`config.mk`:
```
export PLATFORM = ihp-sg13g2
export DESIGN_NAME = ex_muldiv_unit_flat
export DESIGN_NICKNAME = d
export VERILOG_FILES = /design/src/rtl/ex_muldiv_unit_if.sv /design/src/rtl/ex_muldiv_unit.sv /design/src/flat_wrapper.sv
export SDC_FILE = /design/constraint.sdc
export NUM_CORES = 1
export LEC_CHECK = 0
export ABC_AREA = 1
export BUFFER_PORTS_ARGS = -buffer_cell sg13g2_buf_2
export CORE_AREA = 30 30 236 280
export CTS_CLUSTER_SIZE = 8
export DETAILED_ROUTE_END_ITERATION = 12
export DIE_AREA = 0 0 266 310
export PLACE_DENSITY_LB_ADDON = 0.1
export SLEW_MARGIN = 20
export SYNTH_ARGS = -nofsm -noshare
export SYNTH_HDL_FRONTEND = slang
export SYNTH_SLANG_ARGS = --single-unit
```
`constraint.sdc`:
```
create_clock -name clk -period 5.4 [get_ports clk]
set_input_delay 0.54 -clock clk [delete_from_list [all_inputs] [get_ports clk]]
set_output_delay 0.54 -clock clk [all_outputs]
set_load 0.02 [all_outputs]
```
`src/rtl/ex_muldiv_unit_if.sv`:
```
// rtl/ex_muldiv_unit_if.sv - pipeline-side bundle for the EX-stage multiply/divide unit
interface ex_muldiv_unit_if #(
  parameter int WIDTH = 32
);
  logic             start;
  logic [1:0]       op;
  logic [WIDTH-1:0] busAEx;
  logic [WIDTH-1:0] busBEx;
  logic             mtHi;
  logic             mtLo;
  logic             mfReq;
  logic [WIDTH-1:0] hi;
  logic [WIDTH-1:0] lo;
  logic             busy;
  logic             done;
  logic             stallReq;

  // Pipeline / ID-EX side drives requests and operands
  modport master (
    output start, op, busAEx, busBEx, mtHi, mtLo, mfReq,
    input  hi, lo, busy, done, stallReq
  );

  // Multiply/divide unit side
  modport slave (
    input  start, op, busAEx, busBEx, mtHi, mtLo, mfReq,
    output hi, lo, busy, done, stallReq
  );
endinterface

```
`src/rtl/ex_muldiv_unit.sv`:
```
// rtl/ex_muldiv_unit.sv - iterative MULT/MULTU/DIV/DIVU unit owning HI/LO (optional MULDIV_EARLY_OUT_EN)
module ex_muldiv_unit #(
  parameter int WIDTH = 32,
  parameter int CNT_W = 6
) (
  input  logic             clk,
  input  logic             reset,
  ex_muldiv_unit_if.slave  bus
);

  typedef enum logic [1:0] {
    IDLE = 2'd0,
    CALC = 2'd1,
    FIX  = 2'd2
  } state_t;

  state_t               state;
  logic [CNT_W-1:0]     cnt;
  logic [WIDTH-1:0]     opa;       // |A|: multiplicand, or dividend kept for divide-by-zero
  logic [WIDTH-1:0]     opb;       // |B|: divisor
  logic [2*WIDTH-1:0]   acc;       // mul: {partial, multiplier}; div: {remainder, dividend/quotient}
  logic                 is_div;
  logic                 neg_q;     // negate product / quotient
  logic                 neg_r;     // negate remainder (sign of dividend)
  logic                 b_zero;
  logic [WIDTH-1:0]     hi_q;
  logic [WIDTH-1:0]     lo_q;
  logic                 busy_q;
  logic                 done_q;

  logic                 signed_in;
  logic                 div_in;
  logic                 sign_a;
  logic                 sign_b;
  logic [WIDTH-1:0]     mag_a;
  logic [WIDTH-1:0]     mag_b;
  logic                 early;

  logic [WIDTH:0]       mul_sum;
  logic [2*WIDTH-1:0]   mul_next;
  logic [WIDTH:0]       div_sh;
  logic [WIDTH:0]       div_diff;
  logic                 div_ok;
  logic [2*WIDTH-1:0]   div_next;

  logic [2*WIDTH-1:0]   prod_fix;
  logic [WIDTH-1:0]     quo_fix;
  logic [WIDTH-1:0]     rem_fix;
  logic [WIDTH-1:0]     dividend_orig;

  // Operand conditioning at accept: magnitudes only for the signed ops
  always_comb begin
    signed_in = ~bus.op[0];
    div_in    = bus.op[1];
    sign_a    = signed_in & bus.busAEx[WIDTH-1];
    sign_b    = signed_in & bus.busBEx[WIDTH-1];
    mag_a     = sign_a ? (~bus.busAEx + 1'b1) : bus.busAEx;
    mag_b     = sign_b ? (~bus.busBEx + 1'b1) : bus.busBEx;
  end

`ifdef MULDIV_EARLY_OUT_EN
  // Trivial results skip the iteration: zero divisor, or a zero multiply operand
  assign early = div_in ? (bus.busBEx == '0)
                        : ((bus.busAEx == '0) || (bus.busBEx == '0));
`else
  assign early = 1'b0;
`endif

  // One radix-2 step for each of multiply (shift-add) and divide (restoring)
  always_comb begin
    mul_sum  = {1'b0, acc[2*WIDTH-1:WIDTH]} + {1'b0, (acc[0] ? opa : {WIDTH{1'b0}})};
    mul_next = {mul_sum, acc[WIDTH-1:1]};
    div_sh   = acc[2*WIDTH-1:WIDTH-1];
    div_diff = div_sh - {1'b0, opb};
    div_ok   = ~div_diff[WIDTH];
    div_next = {(div_ok ? div_diff[WIDTH-1:0] : div_sh[WIDTH-1:0]),
                acc[WIDTH-2:0], div_ok};
  end

  // Sign correction of the finished magnitudes
  always_comb begin
    prod_fix      = neg_q ? (~acc + 1'b1) : acc;
    quo_fix       = neg_q ? (~acc[WIDTH-1:0] + 1'b1) : acc[WIDTH-1:0];
    rem_fix       = neg_r ? (~acc[2*WIDTH-1:WIDTH] + 1'b1) : acc[2*WIDTH-1:WIDTH];
    dividend_orig = neg_r ? (~opa + 1'b1) : opa;
  end

  // Control FSM with datapath registers and registered HI/LO/busy/done
  always_ff @(posedge clk or posedge reset) begin
    if (reset) begin
      state  <= IDLE;
      cnt    <= '0;
      opa    <= '0;
      opb    <= '0;
      acc    <= '0;
      is_div <= 1'b0;
      neg_q  <= 1'b0;
      neg_r  <= 1'b0;
      b_zero <= 1'b0;
      hi_q   <= '0;
      lo_q   <= '0;
      busy_q <= 1'b0;
      done_q <= 1'b0;
    end else begin
      done_q <= 1'b0;
      case (state)
        IDLE: begin
          if (bus.start) begin
            opa    <= mag_a;
            opb    <= mag_b;
            is_div <= div_in;
            neg_q  <= sign_a ^ sign_b;
            neg_r  <= sign_a;
            b_zero <= (bus.busBEx == '0);
            cnt    <= '0;
            busy_q <= 1'b1;
            if (div_in)
              acc <= {{WIDTH{1'b0}}, mag_a};
            else if (early)
              acc <= '0;
            else
              acc <= {{WIDTH{1'b0}}, mag_b};
            state  <= early ? FIX : CALC;
          end else begin
            if (bus.mtHi) hi_q <= bus.busAEx;
            if (bus.mtLo) lo_q <= bus.busAEx;
          end
        end
        CALC: begin
          acc <= is_div ? div_next : mul_next;
          if (cnt == CNT_W'(WIDTH - 1)) begin
            state <= FIX;
          end else begin
            cnt <= cnt + 1'b1;
          end
        end
        FIX: begin
          if (!is_div) begin
            hi_q <= prod_fix[2*WIDTH-1:WIDTH];
            lo_q <= prod_fix[WIDTH-1:0];
          end else if (b_zero) begin
            hi_q <= dividend_orig;
            lo_q <= '1;
          end else begin
            hi_q <= rem_fix;
            lo_q <= quo_fix;
          end
          done_q <= 1'b1;
          busy_q <= 1'b0;
          state  <= IDLE;
        end
        default: begin
          state  <= IDLE;
          busy_q <= 1'b0;
        end
      endcase
    end
  end

  assign bus.hi       = hi_q;
  assign bus.lo       = lo_q;
  assign bus.busy     = busy_q;
  assign bus.done     = done_q;
  assign bus.stallReq = busy_q & (bus.mfReq | bus.start | bus.mtHi | bus.mtLo);

endmodule
```
`src/flat_wrapper.sv`:
```
// flat-port wrapper written by rule: the top's interface ports become plain ports
module ex_muldiv_unit_flat 
#(
  parameter int WIDTH = 32,
  parameter int CNT_W = 6
)
  (clk, reset, bus_start, bus_op, bus_busAEx, bus_busBEx, bus_mtHi, bus_mtLo, bus_mfReq, bus_hi, bus_lo, bus_busy, bus_done, bus_stallReq);
  ex_muldiv_unit_if #(.WIDTH(WIDTH)) bus_i ();
  input  logic clk;
  input  logic reset;
  input wire logic [$bits(bus_i.start)-1:0] bus_start;
  input wire logic [$bits(bus_i.op)-1:0] bus_op;
  input wire logic [$bits(bus_i.busAEx)-1:0] bus_busAEx;
  input wire logic [$bits(bus_i.busBEx)-1:0] bus_busBEx;
  input wire logic [$bits(bus_i.mtHi)-1:0] bus_mtHi;
  input wire logic [$bits(bus_i.mtLo)-1:0] bus_mtLo;
  input wire logic [$bits(bus_i.mfReq)-1:0] bus_mfReq;
  output wire logic [$bits(bus_i.hi)-1:0] bus_hi;
  output wire logic [$bits(bus_i.lo)-1:0] bus_lo;
  output wire logic [$bits(bus_i.busy)-1:0] bus_busy;
  output wire logic [$bits(bus_i.done)-1:0] bus_done;
  output wire logic [$bits(bus_i.stallReq)-1:0] bus_stallReq;
  assign bus_i.start = bus_start;
  assign bus_i.op = bus_op;
  assign bus_i.busAEx = bus_busAEx;
  assign bus_i.busBEx = bus_busBEx;
  assign bus_i.mtHi = bus_mtHi;
  assign bus_i.mtLo = bus_mtLo;
  assign bus_i.mfReq = bus_mfReq;
  assign bus_hi = bus_i.hi;
  assign bus_lo = bus_i.lo;
  assign bus_busy = bus_i.busy;
  assign bus_done = bus_i.done;
  assign bus_stallReq = bus_i.stallReq;
  ex_muldiv_unit #(.WIDTH(WIDTH), .CNT_W(CNT_W)) u_core (.clk(clk), .reset(reset), .bus(bus_i));
endmodule
```
### Word-level counts from Yosys, hierarchy flattened

Index checks and enable logic that the tools add are counted.

| word-level totals | value |
|---|---|
| register bits | 206 |
| bits of input ports | 72 |
| output and inout bits | 67 |
| word-level logic and storage cells | 89 |

| operators by class | value |
|---|---|
| add/subtract/negate cells | 9 |
| equality and inequality tests | 9 |
| multiplexer cells | 31 |
| bitwise gates (word level) | 16 |
| reductions and logical operators | 11 |

Operator list:

| cell | count |
|---|---|
| 32-bit two-way mux | 16 |
| 64-bit two-way mux | 3 |
| 32-bit by 1-bit adder with 32-bit output (second input constant) | 5 |
| 32-bit inverter | 5 |
| 32-bit case mux with 2 select lines | 2 |
| 64-bit case mux with 2 select lines | 1 |
| 64-bit by 1-bit adder with 64-bit output (second input constant) | 1 |
| 64-bit inverter | 1 |
| 32-bit by 32-bit adder with 33-bit output | 1 |
| 33-bit by 32-bit subtractor with 33-bit output | 1 |
| 32-bit zero test | 1 |
| 6-bit two-way mux | 2 |
| 6-bit case mux with 2 select lines | 1 |
| 2-bit inequality test (second input constant) | 5 |
| 3-bit AND reduction | 3 |
| 2-bit AND reduction | 4 |
| 6-bit by 1-bit adder with 6-bit output (second input constant) | 1 |
| 6-bit by 5-bit == test with 1-bit output (second input constant) | 1 |
| 2-bit two-way mux | 2 |
| 2-bit case mux with 2 select lines | 1 |
| 2-bit nonzero test | 2 |
| 1-bit AND | 3 |
| 1-bit inverter | 3 |
| 1-bit bitwise OR | 3 |
| other kinds (7) | 8 |

### Longest topological paths before layout

Gate-level depths: netlist (run 1).

| depth | value |
|---|---|
| depth in word-level cells | 6 |
| mapped depth | 45 |
| gate-level depth less buffers | 42 |

### Worst setup path before layout (run 1)

Ideal clock, no wire load.

| path | value |
|---|---|
| path type | register to register |
| start point | register u_core.acc[0] |
| end point | register u_core.hi_q[29] (netlist: u_core.bus.hi[29]) |
| setup time | 0.118 ns |
| arrival | 3.400 ns |
| data required time | 5.282 ns |
| slack | 1.883 ns |
| cell stages (with the launch flop) | 45 |
| path buffers | 2 |
| period minus slack after synthesis | 3.517 ns |
| path through | dfrbpq_1 -> buf_8 -> nor2_2 -> nand3_1 -> nor2_2 -> nand2_2 -> nor2_2 -> nand3_1 -> nor2_2 -> nand2_2 -> nor2_2 -> nand2_2 -> nor2_2 -> inv_2 -> nor2_2 -> inv_2 -> nor2_2 -> inv_2 -> [... 9 more ...] -> inv_2 -> nor2_2 -> nand3_1 -> nor2_2 -> nand3_1 -> buf_4 -> inv_8 -> a21oi_2 -> nand2b_2 -> nor4_2 -> a21oi_2 -> inv_2 -> o21ai_1 -> a21o_1 -> nand2b_1 -> nand3_1 -> nand2_1 -> nand2_2 |

| between the ends | value |
|---|---|
| word-level cells in the longest chain between the ends | 5 |

RTL lines:

| element | RTL line | source |
|---|---|---|
| from (decl) | ex_muldiv_unit.sv:21 | `logic [2*WIDTH-1:0] acc;` |
| from (signal assigned) | ex_muldiv_unit.sv:118 | `acc <= {{WIDTH{1'b0}}, mag_a};` |
| from (signal assigned) | ex_muldiv_unit.sv:122 | `acc <= {{WIDTH{1'b0}}, mag_b};` |
| from (signal assigned) | ex_muldiv_unit.sv:130 | `acc <= is_div ? div_next : mul_next;` |
| 64-bit inverter | ex_muldiv_unit.sv:82 | `prod_fix = neg_q ? (~acc + 1'b1) : acc;` |
| 64-bit by 1-bit adder with 64-bit output | ex_muldiv_unit.sv:82 |  |
| 64-bit two-way mux | ex_muldiv_unit.sv:82 |  |
| 32-bit two-way mux | ex_muldiv_unit.sv:138 | `if (!is_div) begin` |
| 32-bit case mux with 2 select lines | ex_muldiv_unit.sv:106 | `case (state)` |
| to (signal assigned) | ex_muldiv_unit.sv:139 | `hi_q <= prod_fix[2*WIDTH-1:WIDTH];` |
| to (signal assigned) | ex_muldiv_unit.sv:142 | `hi_q <= dividend_orig;` |
| to (signal assigned) | ex_muldiv_unit.sv:145 | `hi_q <= rem_fix;` |
| to (decl) | ex_muldiv_unit.sv:26 | `logic [WIDTH-1:0] hi_q;` |

Every way passes these cells.
A chain may end at the register's enable or synchronous reset.

### Worst setup path after layout (run 1)

| path | value |
|---|---|
| start point | register u_core.acc[1] |
| end point | register u_core.hi_q[13] (netlist: u_core.bus.hi[13]) |

Same word-level chain as after synthesis.

==> flow_summary.yaml, run 1 <==
run_status:
  outcome: "completed"
synth:
  synth_xor_xnor_area_share_pct: 5.44
  ys_warn_count: 1
  synth_comb_area_leader: "simple AND/OR/NAND/NOR gates"
  synth-compound-area-share_pct: 20.8
  synthMuxAreaShare_pct: 0.355
  synthDistinctLibCells: 36
  syn-cell-area_sq_um: 31200
  synth_cells: 2625
  avgSynthCellArea_sq_um: 11.9
  synthesis.nets: 2697
  synth_seq_cells: 206
  yosysSeqAreaShare_pct: 32.3
  synth_ff_type: "dfrbpq_1"
  synth-simple-area-share_pct: 29.7
place:
  place_inst: 2797
  gp_congestion: 0.546
  pre_cts_slack_ns: 1.03
  port_buffers: 138
  dp_hpwl_mm: 70.0
hold_path:
  holdCritStartpoint: "u_core.cnt[5]$_DFFE_PP0P_"
  holdPathStages: 2
  min_to: "u_core.cnt[5]$_DFFE_PP0P_"
  hold_class: "reg2reg"
setup_path:
  cp-end-kind: "register"
  r2r_slack_ns: 1.01
  crit_type: "reg2reg"
  critPathMaxStageDelay_ns: 0.34
  worstRegToRegCells: 41
  r2r_start: "u_core.acc[1]$_DFFE_PP0P_"
  cp_common_cell: "nor2_2"
  r2r_end: "u_core.bus.hi[13]$_DFFE_PP0P_"
  cp_max_fo: 7
  arrival_ns: 4.58
  cp-start-kind: "register"
  crit_slowest_cell: "nand3_1"
  critical_path_required_ns: 5.59
cts:
  cts_tree: "done"
  cts-resized-gates: 0
  insertion_delay_ns: 0.32
  h-tree-depth: 2
  cts-root-buf: "buf_8"
  clock_sinks: 206
  postCtsHoldBufs: 0
  cts_made_buffers: 31
  cts_setup_buffers: 0
  clk_pin_slew_ns: 0.03
  clock_path_buffers: 3
final_layout:
  syn2layout_area_growth_pct: 7.27
  final_nets: 2902
  n_antenna_cell: 0
  fin_cells: 2831
  layout-drive-gt1-share_pct: 8.16
  fillers: 2852
sta:
  rsz0062_at_grt: "false"
  post-route-period-util_pct: 81.3
  hold_slack_ns: 0.283
  hold_viol: 0
  fmax_ghz: 0.228
  finalMaxSlewViolations: 0
  worst_slew_pin_slew_ns: 0.514
  clock_skew_ns: 0.0113
  setup-violations-final: 0
  fin_ws_ns: 1.01
  relSlewSlack_pct: 79.5
  setup_tns_ns: 0
  fin_crit_ns: 4.39
  fanout_violations: 0
routing:
  post-route-drc-count: 0
  dr.pass1.iters: 5
  ant_nets: 0
  drt_iter0_drc: 1700
  wl_metal2_mm: 38.9
  post_drt_wl_per_cell_um: 29.7
  route.metal3.wl_mm: 36.8
  dr_wl_metal4_mm: 8.16
  num_vias: 19094
  routed_wl_mm: 84.0
  routed_via_density: 6.74
floorplan:
  ioPinCount: 139
  die_x_um: 266
  core_area_sq_um: 51300
  tapCellCount: 0
  num_rows: 66
  dieArea_sq_um: 82500
  die_h_um: 310
  initial_core_util_pct: 60.9
power:
  powerDensity_nw_per_um2: 291
  irDropWorstVdd_mv: 5.90
  power_leakage_nw: 1260
  power.total_mw: 9.75
global_route:
  first_global_vias: 17668
  overflow: 0
  grt_usage_pct: 13.2
  antenna_found_initial: 0
  grt_max_degree: 9
  grt_pass1_wl_mm: 126
run:
  max_cap_violations: 0
==> where the power goes <==
group	total [mW]	switching (mW)	internal (mW)
clock network	1.28	0.467	0.817
registers	3.64	0.502	3.14
logic	4.82	3.10	1.72
==> cell usage after synthesis, types with 2 or more instances <==
cell type	instances	area, sq um
buf_2	5	45.4
nor4_1	3	32.7
nand3b_1	25	318
nor2_1	264	1920
dfrbpq_1	206	10100
o21ai_1	235	2130
xor2_1	16	232
a21o_1	10	127
buf_16	4	181
and2_1	9	81.6
nand2_2	9	98.0
a21oi_2	3	43.5
nand2_1	469	3400
nor3_1	81	735
buf_8	27	637
mux2_1	5	90.7
buf_4	3	43.5
buf_1	162	1180
inv_2	20	145
nand2b_1	48	435
nor2_2	21	229
and3_1	2	25.4
nand3_1	171	1550
xnor2_1	101	1470
nor2b_1	41	372
nand4_1	3	32.7
inv_1	232	1260
a22oi_1	105	1140
a21oi_1	338	3070
==> logic make-up after synthesis <==
kind of cell | after synthesis
xor gates and xnor gates | 117
DFF | 206
buffers and inverters | 455
and+or+nand+nor | 1150
AOI/OAI and AO/OA | 691
muxes | 6
==> area by class of cell <==
cell class	count	area [sq um]	share of cell area (%)
clock inverter	1	7.26	0.0217
sequential	206	10100	30.1
multi-input combinational	1964	17600	52.6
clock buffer	33	1390	4.14
timing repair buffer	373	2960	8.83
inverter	254	1440	4.29
==> critical path: cells and delay by family (launching register included) <==
family          cells  cell delay, ns
flops               1            0.22
compound gates      5            0.53
simple gates       28            3.07
xor+xnor            1            0.10
buf+inv             7            0.32
==> worst max path at each step <==
stage / depth (start not counted) / slack [ns] / endpoint / from
2_1_floorplan: 1 / 1.16 / u_core.acc[0]$_DFFE_PP0P_ / reset
3_3_place_gp: 40 / 1.25 / u_core.bus.hi[25]$_DFFE_PP0P_ / u_core.acc[1]$_DFFE_PP0P_
3_5_place_dp: 35 / 1.03 / u_core.acc[31]$_DFFE_PP0P_ / bus_busBEx[0]
4_1_cts: 40 / 1.06 / u_core.bus.hi[25]$_DFFE_PP0P_ / u_core.acc[1]$_DFFE_PP0P_
5_1_grt: 41 / 0.59 / u_core.bus.hi[13]$_DFFE_PP0P_ / u_core.acc[1]$_DFFE_PP0P_
6_report: 41 / 1.01 / u_core.bus.hi[13]$_DFFE_PP0P_ / u_core.acc[1]$_DFFE_PP0P_
==> per-stage QoR <==
| stage | utilization, % | cell area, sq um |
|---|---|---|
| detailed placement | 62.6 | 32100 |
| CTS | 65.3 | 33500 |
| global route | 65.3 | 33500 |
| global placement | 62.6 | 32100 |
| finish | 65.3 | 33500 |
| floorplan | - | 31200 |
==> sequential cells by signal, summed over array words and instances, names as in the netlist, 2 cells and up <==
name and cells:
u_core.opa 32, u_core.opb 32, u_core.bus.hi 32, u_core.cnt 6
u_core.state 2, u_core.acc 64, u_core.bus.lo 32
==> per-layer routing <==
metal	track usage (%)	part of all wire [%]	up-vias
Metal5	0	0.15	-
Metal4	1.02	9.7	12
Metal3	20.7	44	1145
Metal2	32.2	46	8713
Metal1	-	-	9224
==> layout by cell type, fill, tap and decap left out, types with 10 or more instances in the layout <==
| master | n |
|---|---|
| nor2_1 | 264 |
| o21ai_1 | 235 |
| a22oi_1 | 105 |
| dfrbpq_1 | 206 |
| nor2_2 | 21 |
| nand2b_1 | 48 |
| buf_16 | 28 |
| nand3b_1 | 25 |
| buf_2 | 138 |
| xor2_1 | 16 |
| nor2b_1 | 41 |
| buf_1 | 235 |
| inv_2 | 21 |
| a21oi_1 | 338 |
| inv_1 | 232 |
| nor3_1 | 81 |
| xnor2_1 | 101 |
| nand3_1 | 171 |
| a21o_1 | 10 |
| nand2_1 | 469 |
(Power assumes the default switching activity.)
==> run 2: changes to the inputs <==
clock period = 4.3 ns   (was 5.4 ns; I/O delays follow)
==> run 2 against run 1 <==
  * Critical path depth stayed put
  * Flip-flop and latch count stayed put
  * Combinational power is 28% higher
  * Count of clock-buffer cells in the layout stayed put
  * Setup slack worse by 0.74 ns
  * Register-to-register slack worse by 0.74 ns
  * Fmax is 8.9% higher
  * First-iteration DRC count is 10% lower
  * Via count is 1.3% higher
  * Final area is 1.5% higher
  * Sequential power is 26% higher
  * Non-clock buffer count is 50 higher
==> flow_summary.yaml, run 2 (synthesized netlist as in run 1, its figures left out) <==
final_layout:
  n_antenna_cell: 0
  layout-drive-gt1-share_pct: 8.96
  fin_area_sq_um: 34000
  fin_cells: 2881
  top_register: "u_core.acc"
  largest_reg_flops: 64
  fillers: 2819
  syn2layout_area_growth_pct: 8.83
  final_nets: 2952
  final_common_cell: "nand2_1"
  layout_common_cells: "nand2_1 (466), a21oi_1 (336), buf_1 (273)"
routing:
  drt_iter0_drc: 1529
  num_vias: 19350
  routed_wl_mm: 84.6
  dr_wl_metal4_mm: 7.61
  post-route-drc-count: 0
  wl_metal2_mm: 39.9
  route.metal3.wl_mm: 37.0
  ant_nets: 0
  dr.pass1.iters: 5
  routed_via_density: 6.72
  post_drt_wl_per_cell_um: 29.4
power:
  power.total_mw: 12.3
  irDropWorstVdd_mv: 9.14
  powerDensity_nw_per_um2: 363
  power_leakage_nw: 1230
setup_path:
  crit_start: "u_core.acc[1]$_DFFE_PP0P_"
  crit_type: "reg2reg"
  cp-end-kind: "register"
  cp-start-kind: "register"
  r2r_start: "u_core.acc[1]$_DFFE_PP0P_"
  crit_slowest_cell: "nor4_2"
  arrival_ns: 4.22
  cp_common_cell: "nor2_2"
  cp_max_fo: 5
  critPathMaxStageDelay_ns: 0.21
  critical_path_required_ns: 4.48
floorplan:
  num_rows: 66
  ioPinCount: 139
  die_x_um: 266
  dieArea_sq_um: 82500
  core_area_sq_um: 51300
  die_h_um: 310
  initial_core_util_pct: 60.9
  tapCellCount: 0
place:
  place_inst: 2807
  dp_hpwl_mm: 69.7
  gp_congestion: 0.555
  placed_area_sq_um: 32200
  port_buffers: 138
cts:
  clock_sinks: 206
  cts_made_buffers: 31
  cts-root-buf: "buf_8"
  cts_tree: "done"
  clock_path_buffers: 3
  insertion_delay_ns: 0.31
  postCtsHoldBufs: 0
  h-tree-depth: 2
  clk_pin_slew_ns: 0.03
run:
  max_cap_violations: 0
sta:
  hold_slack_ns: 0.275
  post-route-period-util_pct: 93.8
  setup-violations-final: 0
  fmax_ghz: 0.248
  clock_skew_ns: 0.00906
  relSlewSlack_pct: 76.0
  fanout_violations: 0
  fin_crit_ns: 4.03
  worst_slew_pin_slew_ns: 0.602
  hold_viol: 0
  setup_tns_ns: 0
  finalMaxSlewViolations: 0
global_route:
  first_global_vias: 17669
  antenna_found_initial: 0
  grt_usage_pct: 13.1
  grt_max_degree: 9
  overflow: 0
  grt_pass1_wl_mm: 125
hold_path:
  holdCritStartpoint: "u_core.cnt[5]$_DFFE_PP0P_"
  hold_class: "reg2reg"
run_status:
  outcome: "completed"
## run 2: cell types whose count changed in the layout (fill, tap and decap cells not counted), moves of 4 or more
cell | before | now
buf_1 | 235 | 273
buf_2 | 138 | 145
nor2_1 | 264 | 260
nor2_2 | 21 | 25
## run 2: area by class of cell
| class | instances | area [sq um] | share of cell area, % |
|---|---|---|---|
| clock buffers | 33 | 1390 | 4.09 |
| clock inverters | 1 | 7.26 | 0.0214 |
| inverters | 254 | 1440 | 4.25 |
| multi-input cells | 1964 | 17700 | 52.0 |
| flip-flops and latches | 206 | 10100 | 29.7 |
| repair buffers | 423 | 3390 | 9.97 |
## run 2: layer usage
| layer | vias to the layer above | part of all wire, % | track usage, % |
|---|---|---|---|
| Metal2 | 9025 | 47 | 32.0 |
| Metal5 | - | 0.11 | 0 |
| Metal3 | 976 | 44 | 20.7 |
| Metal4 | 13 | 9.0 | 0.880 |
| Metal1 | 9336 | - | - |
## run 2: what timing repair did
action,4_1_cts,5_1_grt
resized for setup,0,31
setup endpoints to repair,0,50
setup buffers,0,40
## run 2: per-stage QoR
stage                     setup WS, ns  utilization, %
after floorplan                  0.171               -
after global placement           0.292            62.8
after detailed placement        0.0888            62.8
after CTS                        0.259            65.5
after global routing           -0.0512            66.3
final                            0.268            66.3
## run 2: path summary, 6_finish.rpt
kind                            slack, ns                            to  cells past startpoint
worst min register to register       0.27     u_core.cnt[5]$_DFFE_PP0P_                      2
worst min-delay path                 0.27     u_core.cnt[5]$_DFFE_PP0P_                      2
max in group asynchronous            2.77     u_core.opb[8]$_DFFE_PP0P_                      6
worst max-delay path                 0.27  u_core.bus.hi[9]$_DFFE_PP0P_                     41
min in group asynchronous            0.66    u_core.acc[26]$_DFFE_PP0P_                      3
worst max register to register       0.27  u_core.bus.hi[9]$_DFFE_PP0P_                     41
## run 2: worst max-delay path: cells and delay by family, from the launching register on
kind	cells	cell delay, ns
compound gates	3	0.27
buf+inv	9	0.51
flops	1	0.20
simple gates	29	2.88
## run 2: where the power goes
| part | switching [mW] | total [mW] | internal [mW] |
|---|---|---|---|
| clock network | 0.575 | 1.60 | 1.03 |
| logic | 3.91 | 6.15 | 2.24 |
| registers | 0.635 | 4.58 | 3.94 |
==> run 3: changes to the inputs <==
ABC_AREA = not set   (was 1)
CORE_AREA = 30 30 234 278   (was 30 30 236 280)
DIE_AREA = 0 0 264 308   (was 0 0 266 310)
PLACE_DENSITY = 0.89   (was not set)
PLACE_DENSITY_LB_ADDON = not set   (was 0.1)
clock period = 5.2 ns   (was 4.3 ns; I/O delays follow)
==> run 3 against run 2 <==
  * Final area up 3.1%
  * Clock power down 16%
  * Count of clock-buffer cells in the layout unchanged
  * Sequential share of layout area down 0.89 points
  * Final cell count down 7.8%
  * Critical endpoint is now u_core.acc[33]$_DFFE_PP0P_
  * Largest power group unchanged
==> flow_summary.yaml, run 3 <==
run_status:
  outcome: "completed"
sta:
  setup_tns_ns: 0
  rsz0062_at_grt: "false"
  relSlewSlack_pct: 75.7
  post-route-period-util_pct: 70.2
  fin_ws_ns: 1.55
  fanout_violations: 0
  hold_viol: 0
  clock_skew_ns: 0.0125
  fmax_ghz: 0.274
  finalMaxSlewViolations: 0
  worst_slew_pin_slew_ns: 0.610
  setup-violations-final: 0
  fin_crit_ns: 3.65
synth:
  synth_seq_cells: 206
  ys_warn_count: 1
  synth_common_cells: "o21ai_1 (339), nand2_1 (313), buf_1 (306)"
  synthDistinctLibCells: 37
  avgSynthCellArea_sq_um: 12.9
  yosysSeqAreaShare_pct: 30.1
  yosysTopAreaCellShare_pct: 30.1
  synth-simple-area-share_pct: 23.7
  synth-compound-area-share_pct: 19.6
  synth_ff_type: "dfrbpq_1"
  synth_comb_area_leader: "simple AND/OR/NAND/NOR gates"
  syn-cell-area_sq_um: 33500
  yosysMostFrequentCell: "o21ai_1"
  synth.area.top_cells: "dfrbpq_1 (30%), xnor2_1 (9.4%), o21ai_1 (9.2%)"
  synthesis.nets: 2665
  synth_xor_xnor_area_share_pct: 12.6
  synth_cells: 2593
  synth_top_area_cell: "dfrbpq_1"
  synthMuxAreaShare_pct: 3.52
floorplan:
  tapCellCount: 0
  dieArea_sq_um: 81300
  initial_core_util_pct: 67.0
  num_rows: 65
  ioPinCount: 139
  die_x_um: 264
  core_area_sq_um: 50000
  die_h_um: 308
routing:
  ant_nets: 0
  wl_metal2_mm: 37.6
  num_vias: 19656
  dr.pass1.iters: 6
  drt_iter0_drc: 2107
  route.metal3.wl_mm: 34.1
  routed_wl_mm: 84.2
  routed_via_density: 7.40
  post-route-drc-count: 0
  post_drt_wl_per_cell_um: 31.7
  dr_wl_metal4_mm: 12.0
final_layout:
  final_nets: 2726
  layout-drive-gt1-share_pct: 7.46
  final_util_pct: 70.0
  layout_common_cells: "o21ai_1 (339), nand2_1 (313), buf_1 (265)"
  top_register: "u_core.acc"
  final_common_cell: "o21ai_1"
  n_antenna_cell: 0
  fillers: 2274
  largest_reg_flops: 64
  fin_cells: 2655
  syn2layout_area_growth_pct: 4.53
setup_path:
  critPathMaxStageDelay_ns: 0.35
  arrival_ns: 3.82
  cp_top_family: "compound AO/OA/AOI/OAI gates"
  path_cells: "buf_1 > inv_2 > a221oi_1 > o21ai_1 > nand3_1 > and4_1 > a221oi_1 > o21ai_1 > nand3_1 > a221oi_1 > o21ai_1 > a21o_1 > a221oi_1 > buf_1 > buf_1 > nor2_1 > xnor2_1 > o21ai_1"
  crit_start: "u_core.acc[33]$_DFFE_PP0P_"
  worstSetupPathDepth: 18
  cp_max_fo: 8
  crit_slowest_cell: "a221oi_1"
  r2r_slack_ns: 1.55
  path_buf_inv: 4
  r2r_end: "u_core.acc[33]$_DFFE_PP0P_"
  worstSetupEndpoint: "u_core.acc[33]$_DFFE_PP0P_"
  r2r_start: "u_core.acc[33]$_DFFE_PP0P_"
  critical_path_required_ns: 5.37
  cp-start-kind: "register"
  cp-end-kind: "register"
  worstRegToRegCells: 18
  crit_type: "reg2reg"
global_route:
  grt_max_degree: 9
  grt_usage_pct: 13.2
  first_global_vias: 17996
  overflow: 0
  grt_pass1_wl_mm: 127
  antenna_found_initial: 0
cts:
  clk_pin_slew_ns: 0.03
  h-tree-depth: 2
  postCtsHoldBufs: 0
  cts_tree: "done"
  cts-resized-gates: 0
  clock_sinks: 206
  clock_path_buffers: 3
  insertion_delay_ns: 0.31
  cts_made_buffers: 31
  cts-root-buf: "buf_8"
  cts_setup_buffers: 0
place:
  dp_hpwl_mm: 66.5
  pre_cts_slack_ns: 1.61
  place_inst: 2621
  port_buffers: 138
  gp_congestion: 0.588
power:
  power.total_mw: 10.4
  power_leakage_nw: 1170
  irDropWorstVdd_mv: 5.11
  powerDensity_nw_per_um2: 296
hold_path:
  hold_class: "reg2reg"
run:
  max_cap_violations: 0
==> run 3: changes by cell type after synthesis, sizes merged, moves of 96 or more <==
cell	before	now
nand3	171	49
o21ai	235	339
buf	201	375
xnor2	101	217
nor2	285	189
a21oi	341	130
nand2	478	314
inv	254	87
==> run 3: how the worst min path moves through the flow <==
stage,startpoint,end,slack [ns],cells after the start
2_1_floorplan,u_core.cnt[4]$_DFFE_PP0P_,u_core.cnt[4]$_DFFE_PP0P_,0.27,2
3_3_place_gp,u_core.opa[4]$_DFFE_PP0P_,u_core.opa[4]$_DFFE_PP0P_,0.27,2
3_5_place_dp,u_core.opa[11]$_DFFE_PP0P_,u_core.opa[11]$_DFFE_PP0P_,0.28,2
4_1_cts,u_core.opa[28]$_DFFE_PP0P_,u_core.opa[28]$_DFFE_PP0P_,0.29,2
5_1_grt,u_core.opa[11]$_DFFE_PP0P_,u_core.opa[11]$_DFFE_PP0P_,0.31,2
6_report,u_core.opa[28]$_DFFE_PP0P_,u_core.opa[28]$_DFFE_PP0P_,0.29,2
==> run 3: metal layers <==
metal / part of all wire, % / up-vias / GRT usage [%]
Metal1: - / 8981 / -
Metal2: 45 / 8959 / 33.0
Metal3: 41 / 1652 / 18.9
Metal4: 14 / 64 / 2.75
Metal5: 0.58 / - / 0.0298
==> run 3: stage by stage <==
step	hold slack (ns)	instance area [sq um]
6_report	0.294	35000
5_1_grt	0.312	35000
4_1_cts	0.292	35000
3_5_place_dp	0.279	33600
3_3_place_gp	0.272	33600
2_1_floorplan	0.266	33500
==> run 3: where the power goes <==
group / internal (mW) / total, mW / switching, mW
clock network: 0.849 / 1.34 / 0.487
logic: 2.08 / 5.14 / 3.06
registers: 3.24 / 3.88 / 0.642
total: 6.17 / 10.4 / 4.19
==> run 3: logic make-up (layout without fill, tap and decap cells) <==
kind of cell,Yosys count,in the layout
flops,206,206
xor+xnor,290,290
mux,65,65
simple gates,920,920
buf+inv,462,524
compound gates,650,650
==> run 3: cell type report <==
class	count	area [sq um]	area share, %
Clock inverter	1	7.26	0.0207
Sequential cell	206	10100	28.8
Multi-Input combinational cell	1925	19900	56.8
Timing Repair Buffer	403	3180	9.07
Clock buffer	33	1390	3.96
Inverter	87	475	1.36
==> run 3: worst reg2reg max path: stages (launching register included) <==
cell,delay (ns)
dfrbpq_1,0.19
buf_1,0.20
inv_2,0.09
a221oi_1,0.35
o21ai_1,0.27
nand3_1,0.11
and4_1,0.21
a221oi_1,0.17
o21ai_1,0.12
nand3_1,0.20
a221oi_1,0.28
o21ai_1,0.11
a21o_1,0.15
a221oi_1,0.28
buf_1,0.24
buf_1,0.24
nor2_1,0.10
xnor2_1,0.12
o21ai_1,0.10
